==> config.mk <==
export PLATFORM = asap7
export DESIGN_NAME = cyber_player
export DESIGN_NICKNAME = d
export VERILOG_FILES = /design/src/rtl/tug_pkg.sv /design/src/rtl/cyber_player_tick_gen.sv /design/src/rtl/cyber_player.sv
export SDC_FILE = /design/constraint.sdc
export NUM_CORES = 1
export LEC_CHECK = 0
export ABC_AREA = 1
export BUFFER_PORTS_ARGS = -buffer_cell BUFx2_ASAP7_75t_R
export CAP_MARGIN = 20
export CORE_MARGIN = 1.2
export CORE_UTILIZATION = 64
export CORNER = WC
export CTS_BUF_LIST = BUFx8_ASAP7_75t_R BUFx16f_ASAP7_75t_R
export DETAILED_ROUTE_END_ITERATION = 10
export PLACE_DENSITY_LB_ADDON = 0.05
export SYNTH_ARGS = -nofsm -noshare
export SYNTH_HDL_FRONTEND = slang
export SYNTH_SLANG_ARGS = --single-unit
==> constraint.sdc <==
# times in ps, capacitances in fF
create_clock -name clk -period 860 [get_ports clk]
set_input_delay 86 -clock clk [delete_from_list [all_inputs] [get_ports clk]]
set_output_delay 86 -clock clk [all_outputs]
set_load 2 [all_outputs]
==> src/rtl/tug_pkg.sv <==
// -----------------------------------------------------------------------------
// tug_pkg
// Shared definitions for the tug-of-war playfield blocks.
//   cp_state_t         : cyber_player press/hold-off state machine encoding
//   LFSR_W_DEF         : default LFSR width (also the difficulty width)
//   LFSR_TAP_A/B       : feedback taps for x^10 + x^7 + 1 (Fibonacci, shift left)
//   DEFAULT_SEED       : LFSR reset value, nonzero
//   PRESS_CNT_W        : width of the saturating press counter
// -----------------------------------------------------------------------------
package tug_pkg;

  localparam int LFSR_W_DEF = 10;
  localparam int LFSR_TAP_A = 9;
  localparam int LFSR_TAP_B = 6;
  localparam logic [LFSR_W_DEF-1:0] DEFAULT_SEED = 10'h2A5;
  localparam int PRESS_CNT_W = 8;

  typedef enum logic [1:0] {
    ST_IDLE  = 2'd0,
    ST_ARMED = 2'd1,
    ST_PRESS = 2'd2,
    ST_HOLD  = 2'd3
  } cp_state_t;

endpackage

==> src/rtl/cyber_player_tick_gen.sv <==
// -----------------------------------------------------------------------------
// tick_gen
// Free-running prescaler. Counts 0..TICK_DIV-1 and wraps; tick is high for the
// single cycle in which the count sits at TICK_DIV-1.
// Ports:
//   clk   in  system clock
//   reset in  synchronous, active-low reset (clears the count)
//   tick  out one-cycle decision tick
// -----------------------------------------------------------------------------
module tick_gen #(
  parameter int TICK_DIV = 1000000
) (
  input  logic clk,
  input  logic reset,
  output logic tick
);

  localparam int CNT_W = (TICK_DIV > 2) ? $clog2(TICK_DIV) : 1;
  localparam logic [CNT_W-1:0] CNT_LAST = CNT_W'(TICK_DIV - 1);

  logic [CNT_W-1:0] cnt;

  always_ff @(posedge clk) begin
    if (!reset) begin
      cnt <= '0;
    end else if (cnt == CNT_LAST) begin
      cnt <= '0;
    end else begin
      cnt <= cnt + 1'b1;
    end
  end

  assign tick = (cnt == CNT_LAST);

endmodule

==> src/rtl/cyber_player.sv <==
// -----------------------------------------------------------------------------
// cyber_player
// Automated tug-of-war opponent. On each decision tick an LFSR sample is
// compared with the difficulty word; a hit produces a one-cycle press pulse,
// followed by a forced release of HOLD_TICKS ticks.
// Ports:
//   clk         in  system clock
//   reset       in  synchronous, active-low reset
//   enable      in  1 = player active; 0 = output suppressed, LFSR frozen
//   difficulty  in  press threshold, 0 = never press
//   game_over   in  1 while a winner is displayed; halts the player
//   press       out one-cycle press pulse (registered)
//   press_count out presses issued since reset, saturating at 255
// -----------------------------------------------------------------------------
module cyber_player
  import tug_pkg::*;
#(
  parameter int                LFSR_W     = LFSR_W_DEF,
  parameter int                TICK_DIV   = 1000000,
  parameter int                HOLD_TICKS = 2,
  parameter logic [LFSR_W-1:0] SEED       = LFSR_W'(DEFAULT_SEED)
) (
  input  logic                   clk,
  input  logic                   reset,
  input  logic                   enable,
  input  logic [LFSR_W-1:0]      difficulty,
  input  logic                   game_over,
  output logic                   press,
  output logic [PRESS_CNT_W-1:0] press_count
);

  localparam int HOLD_W = $clog2(HOLD_TICKS + 1);
  localparam logic [HOLD_W-1:0] HOLD_LOAD = HOLD_W'(HOLD_TICKS);

  function automatic logic [LFSR_W-1:0] lfsr_next(input logic [LFSR_W-1:0] v);
    // An all-zero register would lock up the feedback; reload the seed instead.
    if (v == '0) begin
      return SEED;
    end
    return {v[LFSR_W-2:0], v[LFSR_TAP_A] ^ v[LFSR_TAP_B]};
  endfunction

  function automatic logic [PRESS_CNT_W-1:0] sat_inc(input logic [PRESS_CNT_W-1:0] v);
    if (v == '1) begin
      return v;
    end
    return v + 1'b1;
  endfunction

  logic              tick;
  logic              active;
  logic              hit;
  logic [LFSR_W-1:0] lfsr;
  logic [HOLD_W-1:0] hold_cnt;
  cp_state_t         state;
  cp_state_t         state_next;
  logic              hold_load;
  logic              hold_dec;
  logic              hold_clr;

  tick_gen #(
    .TICK_DIV (TICK_DIV)
  ) u_tick (
    .clk   (clk),
    .reset (reset),
    .tick  (tick)
  );

  assign active = enable && !game_over;
  // Decision uses the LFSR value held during the tick cycle, before it steps.
  assign hit    = (lfsr < difficulty);

  always_ff @(posedge clk) begin
    if (!reset) begin
      lfsr <= SEED;
    end else if (tick && enable) begin
      lfsr <= lfsr_next(lfsr);
    end
  end

  always_comb begin
    state_next = state;
    hold_load  = 1'b0;
    hold_dec   = 1'b0;
    hold_clr   = 1'b0;
    case (state)
      ST_IDLE: begin
        if (active) begin
          state_next = ST_ARMED;
        end
      end
      ST_ARMED: begin
        if (!active) begin
          state_next = ST_IDLE;
        end else if (tick && hit) begin
          state_next = ST_PRESS;
        end
      end
      ST_PRESS: begin
        // The press cycle always completes; an override only changes where it lands.
        if (active) begin
          state_next = ST_HOLD;
          hold_load  = 1'b1;
        end else begin
          state_next = ST_IDLE;
          hold_clr   = 1'b1;
        end
      end
      ST_HOLD: begin
        if (!active) begin
          state_next = ST_IDLE;
          hold_clr   = 1'b1;
        end else if (tick) begin
          hold_dec = 1'b1;
          if (hold_cnt <= HOLD_W'(1)) begin
            state_next = ST_ARMED;
          end
        end
      end
      default: begin
        state_next = ST_IDLE;
        hold_clr   = 1'b1;
      end
    endcase
  end

  always_ff @(posedge clk) begin
    if (!reset) begin
      state       <= ST_IDLE;
      press       <= 1'b0;
      press_count <= '0;
      hold_cnt    <= '0;
    end else begin
      state <= state_next;
      // Dedicated flop so the pulse carries no decode glitches.
      press <= (state_next == ST_PRESS);
      if (state == ST_PRESS) begin
        press_count <= sat_inc(press_count);
      end
      if (hold_clr) begin
        hold_cnt <= '0;
      end else if (hold_load) begin
        hold_cnt <= HOLD_LOAD;
      end else if (hold_dec && (hold_cnt != '0)) begin
        hold_cnt <= hold_cnt - 1'b1;
      end
    end
  end

endmodule

* Yosys cells after proc, flatten, opt, wreduce, memory -nomap -nowiden
Cells that the tools add are included.
W data, S select, Z words.
** Operators by class
- Magnitude comparators :: 2
- Bitwise logic cells :: 2
- Multiplexer cells :: 26
- Equal/unequal tests :: 7
- Reductions and logical operators :: 14
- Add/subtract/negate cells :: 3
** Operator list (number)
- $add A20 B1 Y20 const B :: 1
- $eq A20 B20 Y1 const B :: 1
- $mux W10 :: 2
- $mux W2 :: 9
- $mux W1 :: 13
- $logic_not A10 Y1 :: 1
- $lt A10 B10 Y1 :: 1
- $add A8 B1 Y8 const B :: 1
- $eq A8 B8 Y1 const B :: 1
- $mux W8 :: 1
- $pmux W2 S4 :: 1
- $eq A2 B2 Y1 const B :: 3
- $reduce_or A2 Y1 :: 3
- $logic_and A1 B1 Y1 :: 4
- $reduce_bool A2 Y1 :: 2
- $reduce_or A3 Y1 :: 1
- $eq A2 B1 Y1 const B :: 1
- $le A2 B1 Y1 const B :: 1
- $logic_not A2 Y1 :: 1
- $ne A2 B2 Y1 const B :: 1
- $reduce_and A2 Y1 :: 1
- $sub A2 B1 Y2 const B :: 1
- $logic_not A1 Y1 :: 1
- $not A1 Y1 :: 1
- $xor A1 B1 Y1 :: 1
** Storage, ports and cells
- Word-level logic and storage cells :: 61
- Bits in registers :: 43
- Output and inout port bits :: 9

* Logic depth before layout (Yosys ltp)
Gate-level depths: netlist (run 1).
- Depth in word-level cells :: 7
- Mapped depth :: 9

* Hierarchy
A second synthesis (run 1) with hierarchy kept.
** Unflattened totals
- Cell total of the unflattened synthesis :: 299
- Area, all modules :: 38.841 um2
** By module, submodules not included
- cyber_player :: area an instance 19.479 um2, cells each 159, times used 1
- tick_gen :: area an instance 19.362 um2, cells each 140, times used 1

* Worst setup path before layout (run 1)
Ideal clock, no wire load.
- Kind :: register to register
- From :: register u_tick.cnt[0]
- To :: register u_tick.cnt[12]
- Period minus slack after synthesis :: 436.4 ps
- Stages on the path, launching flop included :: 10
- Path slack :: 423.6 ps
- Required time :: 830.9 ps
- Buffers on the path :: 1
- Arrival :: 407.3 ps
- Cell sequence :: DFFHQNx1 NOR2x2 NAND3x2 NOR3x2 AND2x4 NAND2x2 NAND2x2 INVx5 BUFx12f AND3x2
** On the way
- Word-level cells in the longest chain between the ends :: 2
- Elaborated cells on any way between the ends :: 3
- Those cells by class :: add/sub: 1; eq/ne: 1; reduce/logical: 1
** RTL lines
- start: declaration :: RTL line cyber_player_tick_gen.sv:21 : logic [CNT_W-1:0] cnt;
- start signal: assignment :: RTL line cyber_player_tick_gen.sv:29 : cnt <= cnt + 1'b1;
- parallel branches: the longest is 2 deep, another holds $add A20 B1 Y20
Several ways; the timed one is not identified.
A chain may end at the register's enable or synchronous reset.

* Worst setup path in the final report (run 1)
- From :: register u_tick.cnt[0]
- To :: register u_tick.cnt[9]
Same word-level chain as after synthesis.

==> results of run 1 <==
power breakdown:
part | internal [mW] | switching (mW)
registers | 0.0469 | 0.000432
logic | 0.00239 | 0.00276
clock network | 0.0224 | 0.0166
worst paths after layout:
check	cells past startpoint	end	slack (ps)	start
setup / recovery	8	u_tick.cnt[9]	409	u_tick.cnt[0]
hold / removal	4	hold_cnt[1]	78	game_over
setup reg to reg	8	u_tick.cnt[9]	409	u_tick.cnt[0]
hold reg to reg	1	press_count[1]	91	press_count[1]
through the flow:
stage               hold WS, ps  util, %
finish                     78.2     73.4
global route               80.5     73.4
CTS                        77.6     73.4
detailed placement         89.7     71.0
floorplan                  82.3        -
global placement           86.3     71.0
metal layers:
layer	share of wire, %	GRT usage (%)	wire length (µm)
M3	48	13.2	239
M6	0	0	0
M4	5.4	2.06	27
M7	0	0	0
M2	43	15.0	217
M5	2.8	1.75	14
cells by family after synthesis:
| family | count (synthesis) | synth area share [%] |
|---|---|---|
| xor gates and xnor gates | 5 | 2.21 |
| and+or+nand+nor | 116 | 36.0 |
| AOI/OAI and AO/OA | 62 | 18.4 |
| buffers and inverters | 57 | 8.88 |
| DFF | 43 | 34.6 |
flip-flops by register name, indices dropped and copies added (netlist names):
name / flops
press: 1
u_tick.cnt: 20
state: 2
lfsr: 10
press_count: 8
hold_cnt: 2
worst reg2reg max path: cells and delay by family, from the launching register on:
family	cells	stage delay (ps)
buf+inv	1	38
flops	1	110
simple gates	7	287
cells in the mapped netlist (all sizes together):
| cell type | number |
|---|---|
| OR2 | 2 |
| AOI22 | 1 |
| XOR2 | 4 |
| OR4 | 4 |
| AND3 | 19 |
| NOR3 | 7 |
| OA211 | 2 |
| AND4 | 5 |
| OAI22 | 2 |
| OA21 | 11 |
| OA22 | 1 |
| INV | 50 |
| DFFHQN | 43 |
| BUF | 7 |
| AND2 | 17 |
| NAND2 | 28 |
| NAND3 | 8 |
| AO22 | 2 |
| OAI21 | 11 |
| AOI21 | 13 |
| NOR2 | 21 |
| XNOR2 | 1 |
| OR3 | 5 |
| AO21 | 19 |
final cells by class:
type | count | area, µm²
inverter | 50 | 2.30
timing repair buffer | 22 | 1.60
multi-input combinational | 183 | 20.5
clock inverter | 2 | 0.146
tap | 54 | 1.57
fill | 281 | 14.4
clock buffer | 6 | 1.20
sequential | 43 | 12.5
==> impl.org, run 1 <==
** Detailed routing
- After detailed routing, the average wire length per cell comes to 1.39 µm.
- Number of vias after detailed routing :: 2230
- Wires add up to 499 µm.
- The count of nets left with antenna violations once routing finished came out at 0.
- Dividing the detail-routed via count by the number of cells gives 6.19.
- Number of design rule violations left after detail routing :: 0
- First-iteration detailed-routing DRC count :: 59
- Number of iterations in the first detailed-routing pass :: 3

** Setup path
- Biggest fanout along the worst timing path :: 11
- The slowest stage of the critical path is the DFFHQNx1 cell.
- Delay of the slowest cell on the worst path :: 110 ps
- Cell repeated most along the worst path :: NAND2x2
- Top Family by Delay on Critical Path :: simple AND/OR/NAND/NOR gates
- Startpoint-to-endpoint class of the critical path :: reg -> reg
- Data required time at the worst endpoint :: 913 ps
- CP arrival :: 503 ps
- Nature of the critical path startpoint :: register
- Count of buffer and inverter cells on the critical path :: 1
- Walking the worst path, the cells encountered are NOR2x2 > NAND3x2 > NOR3x2 > AND2x4 > NAND2x2 > NAND2x2 > INVx5 > AND3x2.
- Type of element capturing the critical path :: register

** Synthesis
- The synthesized design devotes to its leading area cell type 34.6% of total area.
- Post-synthesis area per instance :: 0.128 µm²
- Post-Syn Nets :: 297
- Top area cells in the synthesized netlist :: DFFHQNx1 (35%), NAND2x1 (6.0%), INVx1 (5.4%), NOR2x1 (4.6%), AO21x1 (4.3%)
- The synthesized design contains 43 register bits.
- Synthesis produced a netlist whose cell count is 283.
- Biggest area consumer among synthesized cells :: DFFHQNx1
- In this run, distinct cell masters in the synthesized netlist total 36.
- Sequential fraction of the synthesis area :: 34.6%
- Yosys Warn Count :: 1
- Cell Area, Synth :: 36.3 µm²

** Cells and area
- Final design instance area without fill :: 39.9 µm²
- Fraction of final layout cells sized beyond drive strength 1 :: 30.1%
- 0 antenna diodes ended up in the layout.
- P&R area growth vs syn :: 9.92%
- The library cell used most frequently in the layout, excluding fill and tap cells, is INVx1.
- Layout Nets :: 319
- Most frequent cells in the layout :: INVx1 (45), DFFHQNx1 (43), NAND2x1 (25)
- Excluding fillers, the count of instances in the completed layout stands at 360.

** Placement
- Summed over all nets, the half-perimeter wirelength after detailed placement is 384 µm.
- Instance area after placement :: 38.5 µm²
- In this run, placement finished with an instance count of 352.
- Routability-driven placement congestion ratio :: 0.550
- Pre-CTS worst setup slack :: 403 ps
- Port buffer count :: 22

** Clock tree
- Buffers inserted to repair hold after CTS numbered 0.
- Clock latency of the later-clocked register in the worst-skew pair :: 69 ps
- After clock tree synthesis, the clock-pin slew on the worst setup and hold paths is 26 ps.
- The number of gates resized after CTS was 0.
- # Post-CTS Setup Buffers :: 0
- No sink is reached through more buffers than the 2 on the longest clock path.
- TritonCTS built the clock tree.
- CTS placed an instance of BUFx8 at the clock tree root.
- Number of H-tree branching levels :: 2
- CTS buffer count :: 5
- Num Clock Sinks :: 43

** Flow run
- The tool flagged a number of max-cap violations equal to 0.

** Floorplan
- Die ar. :: 98.6 µm²
- Die height :: 9.93 µm
- Starting density of the core :: 66.8%
- IO Pins :: 23
- Measured along the x axis, the die boundary spans 9.93 µm.
- Core area :: 54.3 µm²
- Cell Rows :: 27

** Pwr
- Power per cell area :: 2310 nW/µm²
- Peak ir drop on the vdd network :: 0.000699 V
- Leakage dissipation :: 490 nW
- Overall power consumption after layout is estimated at 0.0920 mW.

** Worst hold path
- Classification of the worst-slack hold path :: in -> reg

** GRT
- Entering global routing, the biggest net connects 19 pins.
- Summed over all layers, the global routing overflow is 0.
- Overall Global Routing Usage :: 6.60%
- The number of global-route vias before repair is 2172.
- First-pass GRT wire length :: 876 µm

** Timing
- Final setup violation count :: 0
- Final Max Slew Viols :: 0
- Setup slack on the critical path of the routed design comes to 409 ps.
- Setup repair after global routing missed its margin :: no
- Final min period :: 451 ps
- Worst-Margin Slew :: 114 ps
- Clock Skew :: 3.69 ps
- Fmax :: 2.22 GHz
- In the finished design, the share of the clock period the worst path needs comes to 52.4%.
- Setup_tns :: 0 ps
- The worst pin sits at a relative slew slack of 64.4%.
- The number of hold-slack violations in the final timing report came to 0.

** Outcome
- The run finished with clean final reports.
Power figures use the tool's default switching activity.
==> run 2, diff against run 1 <==
CORE_UTILIZATION = 60   (was 64)
clock period = 470 ps   (was 860 ps; I/O delays follow)
==> run 2 against run 1 <==
Die area is 5.0% higher. Sequential power is 83% higher. Non-clock buffer count is 7 higher. Global-route usage is 0.11 points higher. Maximum frequency is 3.7% higher. Critical endpoint unchanged. Clock skew is 0.49 ps lower.
==> impl.org, run 2 (synthesized netlist as in run 1, its figures left out) <==
** Setup path
- For this run, the slowest stage of the critical path takes 108 ps.
- The slowest stage of the critical path is the DFFHQNx1 cell.
- Cell repeated most along the worst path :: NAND2x2
- Data required time at the worst endpoint :: 519 ps
- Along the worst path, the maximum fanout reaches 11.
- The signal on the critical path passes through NOR2x2 > NAND3x2 > NOR3x2 > AND2x4 > NAND2x2 > NAND2x2 > INVx5 > AND3x2.
- Startpoint-to-endpoint class of the critical path :: reg -> reg
- FF-to-FF Start :: u_tick.cnt[0]
- The worst setup path is captured at a register.
- Grouping stages by cell kind, the critical path spends the most delay in simple AND/OR/NAND/NOR gates.
- Capturing point of the worst reg2reg path :: u_tick.cnt[9]
- For the worst flop-to-flop path, the logic depth is 8.
- CP arrival :: 484 ps
- Reg2Reg Setup Slack :: 35 ps
- The worst setup path is launched from a register.
- Count of buffer and inverter cells on the critical path :: 1

** Pwr
- Combinational logic burns 6.3% of the power.
- In this run the power spent charging and discharging nets is 0.0329 mW.
- The design draws 0.158 mW.
- Sequential fraction of design power :: 54.9%
- Pint :: 0.125 mW
- Power spread over the standard cell area amounts to 3930 nW/µm².
- The clock network accounts for 38.8% of the total power.
- In this run the static leakage power is 495 nW.
- Net switching is 20.8% of the power.
- Peak ir drop on the vdd network :: 0.00146 V

** Floorplan
- Die height :: 10.2 µm
- Die ar. :: 104 µm²
- Measured along the x axis, the die boundary spans 10.2 µm.
- Starting density of the core :: 62.2%
- Cell Rows :: 28
- Core area :: 58.4 µm²
- IO Pins :: 23

** Cells and area
- Antenna diode count :: 0
- The post-route netlist has 31.4% of its cells at a drive strength greater than 1.
- Largest reg by FF count :: u_tick.cnt
- In the final layout, the registers with the most flip-flops are u_tick.cnt x20, lfsr x10, press_count x8.
- Area taken by multi-input logic gates :: 20.5 µm²
- The top cell types in the final layout, fill and taps aside, are INVx1 (45), DFFHQNx1 (43), BUFx2 (29).
- The final layout contains 326 nets.
- Leaving out fill and tap cells, the most frequent cell in the layout is INVx1.
- The area growth from synthesis to layout is 10.8%.
- The layout has 337 filler cells.
- Register area :: 12.5 µm²
- Flip-flop count of the largest register, all copies and words added :: 20

** Detailed routing
- After detailed routing, the number of remaining DRC violations is 0.
- First-iteration detailed-routing DRC count :: 26
- Number of vias after detailed routing :: 2267
- After detailed routing, the total wire length is 526 µm.
- After detailed routing, the average wire length per cell comes to 1.43 µm.
- Number of iterations in the first detailed-routing pass :: 2
- Using the TritonRoute via totals, the vias-per-cell ratio works out to 6.16.
- Residual antenna-violating net count after detailed routing :: 0

** Worst hold path
- The startpoint identified for the worst hold timing path is game_over.
- Worst Hold Endpoint :: hold_cnt[1]
- In this run the worst hold path is classified as in -> reg.
- Number of cells on the worst hold path :: 4

** Timing
- At the pin with the least slew margin, the transition time is 97.1 ps.
- Final hold vios :: 0
- Share of the cycle needed by the critical path after routing :: 92.5%
- Final min period :: 435 ps
- After routing, the total negative slack on setup checks comes to 0 ps.
- Rel. slew slack :: 69.6%
- Setup repair after global routing left no endpoint under its margin.
- Final setup violation count :: 0
- Fmax :: 2.30 GHz
- Final Max Slew Viols :: 0
- For the final database, setup skew stands at 3.21 ps.

** Placement
- At the end of routability-driven placement, the weighted congestion stood at 0.586.
- HPWL after detailed placement :: 409 µm
- Port buffer count :: 22

** GRT
- The first global-routing pass estimated 904 µm of wire.
- Number of global-route vias before repair :: 2202
- Global routing used 6.71% of the available tracks across all layers.
- Global routing finished with a remaining overflow of 0.
- Maximum number of pins on one net before global-route repair :: 17

** Clock tree
- After clock tree synthesis, the setup repair step added 0 buffers.
- The root buffer cell chosen for the clock tree is BUFx8.
- After clock tree synthesis, the repair step resized 0 gates.
- CTS buffer count :: 5
- Clock tree synthesis found a total of 43 sinks.
- The number of hold buffers added after CTS was 0.
- TritonCTS built the clock tree.
- No sink is reached through more buffers than the 2 on the longest clock path.
- Post-CTS clock slew at the launch and capture registers of the worst setup and hold paths :: 23 ps
- The H-tree was split into 2 levels.
- Clock latency of the later-clocked register in the worst-skew pair :: 68 ps

** Flow run
- Count of maximum capacitance violations :: 0

** Outcome
- The flow ran to the end, and the final reports show no timing, DRC or antenna violations.
==> run 2: tightest hold or removal path, delay by kind of cell <==
kind / cells / cell delay [ps]
buffers and inverters: 1 / 20
AND/OR/NAND/NOR: 2 / 48
AO/OA/AOI/OAI: 1 / 14
==> run 2: how the worst max path moves through the flow <==
stage / endpoint / slack [ps] / cells past startpoint / start
finish: u_tick.cnt[9] / 35 / 8 / u_tick.cnt[0]
global route: lfsr[3] / 14 / 8 / u_tick.cnt[0]
CTS: u_tick.cnt[9] / 31 / 8 / u_tick.cnt[0]
detailed placement: u_tick.cnt[9] / 30 / 8 / u_tick.cnt[0]
global placement: u_tick.cnt[9] / 34 / 8 / u_tick.cnt[0]
floorplan: u_tick.cnt[12] / 34 / 9 / u_tick.cnt[0]
==> run 2: final cells by class <==
class / count / area share [%]
clock buffer: 6 / 2.61
timing repair buffer: 29 / 5.26
tap: 56 / 4.06
clock inverter: 1 / 0.145
inverter: 50 / 5.73
sequential: 43 / 31.2
multi-input combinational: 183 / 51.0
==> run 2: through the flow <==
| stage | setup WS [ps] | hold WS (ps) | instance area, µm² | utilization [%] | instances |
|---|---|---|---|---|---|
| final | 35.2 | 41.5 | 40.2 | 68.9 | 368 |
| after global routing | 13.7 | 42.5 | 40.2 | 68.9 | 368 |
| after CTS | 31.3 | 41.1 | 40.2 | 68.9 | 368 |
| after detailed placement | 29.7 | 87.5 | 39.1 | 67.0 | 361 |
| after global placement | 34.3 | 85.8 | 39.1 | 67.0 | 361 |
| after floorplan | 33.6 | 82.3 | 36.3 | - | 283 |
==> run 2: power groups by stage <==
stage | logic [mW] | clock network (mW) | registers, mW
after floorplan | 0.00806 | 0 | 0.0897
after global placement | 0.00999 | 0 | 0.0897
after detailed placement | 0.0100 | 0 | 0.0897
after CTS | 0.0101 | 0.0622 | 0.0868
after global routing | 0.0105 | 0.0649 | 0.0868
final | 0.0100 | 0.0613 | 0.0868
==> run 2: metal layers <==
| metal | global-route usage, % | wire, µm | share of wire (%) | vias to the layer above |
|---|---|---|---|---|
| M7 | 0 | 0 | 0 | - |
| M6 | 0 | 0 | 0 | 0 |
| M5 | 2.08 | 16 | 3.0 | 0 |
| M4 | 2.28 | 28 | 5.3 | 16 |
| M3 | 13.4 | 248 | 47 | 58 |
| M2 | 14.8 | 233 | 44 | 1221 |
| M1 | - | - | - | 972 |
==> run 3, diff against run 2 <==
ABC_CLOCK_PERIOD_IN_PS = 470   (was not set)
CORE_MARGIN = 0.5   (was 1.2)
==> run 3 against run 2 <==
Clock power up 9.1%. First-iteration DRC count unchanged. Count of clock-buffer cells in the layout up 1. Hold slack worse by 0.81 ps. Die area down 26%. Worst setup slack worse by 14 ps. Final cell count unchanged. Critical endpoint is now u_tick.cnt[11]. Combinational power about the same.
==> impl.org, run 3 (synthesized netlist as in run 1, its figures left out) <==
** Pwr
- The design draws 0.163 mW.
- The worst-case IR drop observed on VDD is 0.00154 V.
- Power spread over the standard cell area amounts to 4050 nW/µm².
- In this run the static leakage power is 498 nW.

** Setup path
- Cell at the slowest stage of the critical path :: DFFHQNx1
- Delay of the slowest cell on the worst path :: 109 ps
- STA puts the critical path data arrival time at 498 ps.
- Of all nets on the critical path, the largest fanout is 11.
- Broken down by cell family, the worst path's largest delay share belongs to simple AND/OR/NAND/NOR gates.
- The most numerous cell type found on the critical path is NAND2x2.
- FF-to-FF Start :: u_tick.cnt[0]
- The critical path ends at u_tick.cnt[11].
- Reg2Reg Setup Slack :: 22 ps
- STA puts the critical path data required time at 519 ps.
- The critical path goes through NOR2x2 > NAND3x2 > NOR3x2 > AND2x4 > NAND2x2 > NAND2x2 > INVx5 > AND3x2.
- Number of cells on the worst reg-to-reg path :: 8
- Capturing point of the worst reg2reg path :: u_tick.cnt[11]
- Count of buffer and inverter cells on the critical path :: 1
- Type of element capturing the critical path :: register
- Crit path depth :: 8
- Startpoint-to-endpoint class of the critical path :: reg -> reg
- The worst setup path is launched from a register.
- Start point of the critical path :: u_tick.cnt[0]

** Cells and area
- Antenna diode count :: 0
- The register with the most flip-flops in the layout has 20 of them.
- The largest registers in the layout are u_tick.cnt x20, lfsr x10, press_count x8.
- Of the cells placed in the final design, the portion with a size suffix greater than 1 is 31.1%.
- Leaving out fill and tap cells, the most frequent cells in the layout are INVx1 (46), DFFHQNx1 (43), BUFx2 (28).
- Layout Nets :: 325
- The filler cells instantiated in the layout total 306.
- P&R area growth vs syn :: 11.1%
- Largest reg by FF count :: u_tick.cnt
- Leading cell type in the layout, fill and taps excluded :: INVx1

** Placement
- Pre-CTS worst setup slack :: 16.4 ps
- Buffers placed on the I/O ports in this run total 22.
- The congestion estimate from routability-driven global placement came to 0.546.
- HPWL after detailed placement :: 376 µm

** Floorplan
- The initial utilization of the core area, before any placement, comes to 62.2%.
- Die ar. :: 77.0 µm²
- Core area :: 58.4 µm²
- From bottom edge to top edge, the die measures 8.78 µm.
- In this run the core area contains 28 standard-cell rows.
- Horiz. Die Dim :: 8.78 µm
- Pin placement for this block handled 23 I/O pins.

** Detailed routing
- After detailed routing, the number of remaining DRC violations is 0.
- First-iteration detailed-routing DRC count :: 26
- Number of vias after detailed routing :: 2217
- After detailed routing, the wire length on M2 is 229 µm.
- Once detail routing completed, the nets flagged for antenna violations numbered 0.
- After detailed routing, the average wire length per cell comes to 1.33 µm.
- DR WL M3 :: 226 µm
- Vias per Instance :: 6.02
- Wire segments on M4 add up to 20 µm in the final route.
- The final layout contains routed wiring with a total length of 488 µm.
- For this run, the detailed router's first-pass iteration total came to 3.
- Uppermost layer routed :: M5

** Clock tree
- After clock tree synthesis, the setup repair step added 0 buffers.
- In this run the clock root is driven by a BUFx8.
- Counting every sink on the clock net gives 43.
- CTS buffer count :: 5
- TritonCTS built the clock tree.
- Number of H-tree branching levels :: 2
- The number of hold buffers added after CTS was 0.
- After clock tree synthesis, the repair step resized 0 gates.
- Clock latency of the later-clocked register in the worst-skew pair :: 68 ps
- Maximum buffer depth of the clock tree :: 2
- Post-CTS clock slew at the launch and capture registers of the worst setup and hold paths :: 24 ps

** Timing
- Final Max Slew Viols :: 0
- Setup repair after global routing left no endpoint under its margin.
- Across the routed clock network, the largest skew measured is 3.66 ps.
- Final setup violation count :: 0
- Subtracting the final worst setup slack from the clock period gives 448 ps.
- Rel. slew slack :: 63.4%
- The number of hold-slack violations in the final timing report came to 0.
- After layout, the worst path uses 95.4% of the clock period.
- At the pin with the least slew margin, the transition time is 117 ps.
- PnR worst setup slack :: 21.7 ps
- Fmax :: 2.23 GHz
- Setup_tns :: 0 ps

** GRT
- Number of global-route vias before repair :: 2116
- Overall Global Routing Usage :: 8.53%
- Entering global routing, the biggest net connects 19 pins.
- Grt total ovfl :: 0
- The first global-routing pass estimated 862 µm of wire.

** Worst hold path
- The worst hold path belongs to the class in -> reg.

** Outcome
- Result of the run :: completed

** Flow run
- Count of maximum capacitance violations :: 0
run 3: cell types whose count changed in the layout (fill, tap and decap cells not counted):
| cell | previous run | this run |
|---|---|---|
| BUFx2 | 29 | 28 |
| INVx2 | 5 | 4 |
| BUFx8 | 6 | 7 |
| INVx1 | 45 | 46 |
run 3: worst min path at each step:
stage	from	endpoint	slack [ps]	cells past startpoint
6_report	game_over	hold_cnt[1]	41	4
5_1_grt	game_over	hold_cnt[1]	43	4
4_1_cts	game_over	hold_cnt[1]	41	4
3_5_place_dp	press_count[1]	press_count[1]	85	1
3_3_place_gp	press_count[1]	press_count[1]	86	1
2_1_floorplan	press_count[1]	press_count[1]	82	1
run 3: per-stage QoR:
step	util, %	area [µm²]	cells	hold slack [ps]
2_1_floorplan	-	36.3	283	82.3
5_1_grt	69.1	40.3	368	43.5
6_report	69.1	40.3	368	40.7
3_3_place_gp	66.9	39.0	360	85.9
4_1_cts	69.1	40.3	368	41.2
3_5_place_dp	66.9	39.0	360	85.3
run 3: tightest hold or removal path: stages:
cell	delay [ps]
BUFx2	20
NOR2x1	22
NAND2x1	25
AOI21x1	14
run 3: cell type report:
class	count	area (µm²)	share of cell area [%]
clock buffers	7	1.22	3.04
clock inverters	1	0.0437	0.108
inverters	50	2.30	5.71
multi-input cells	183	20.5	50.9
flip-flops and latches	43	12.5	31.1
well taps	56	1.63	4.05
repair buffers	28	2.04	5.06
run 3: report_power, final:
group | leakage, nW | internal (mW) | switching, mW
Sequential | 113 | 0.0859 | 0.000796
Combinational | 362 | 0.00437 | 0.00506
Clock | 23.5 | 0.0398 | 0.0271
run 3: metal layers:
metal | vias up | track usage (%)
M4 | 17 | 2.10
M2 | 1176 | 20.8
M5 | 0 | 2.58
M7 | - | 0
M1 | 970 | -
M6 | 0 | 0
M3 | 54 | 16.2
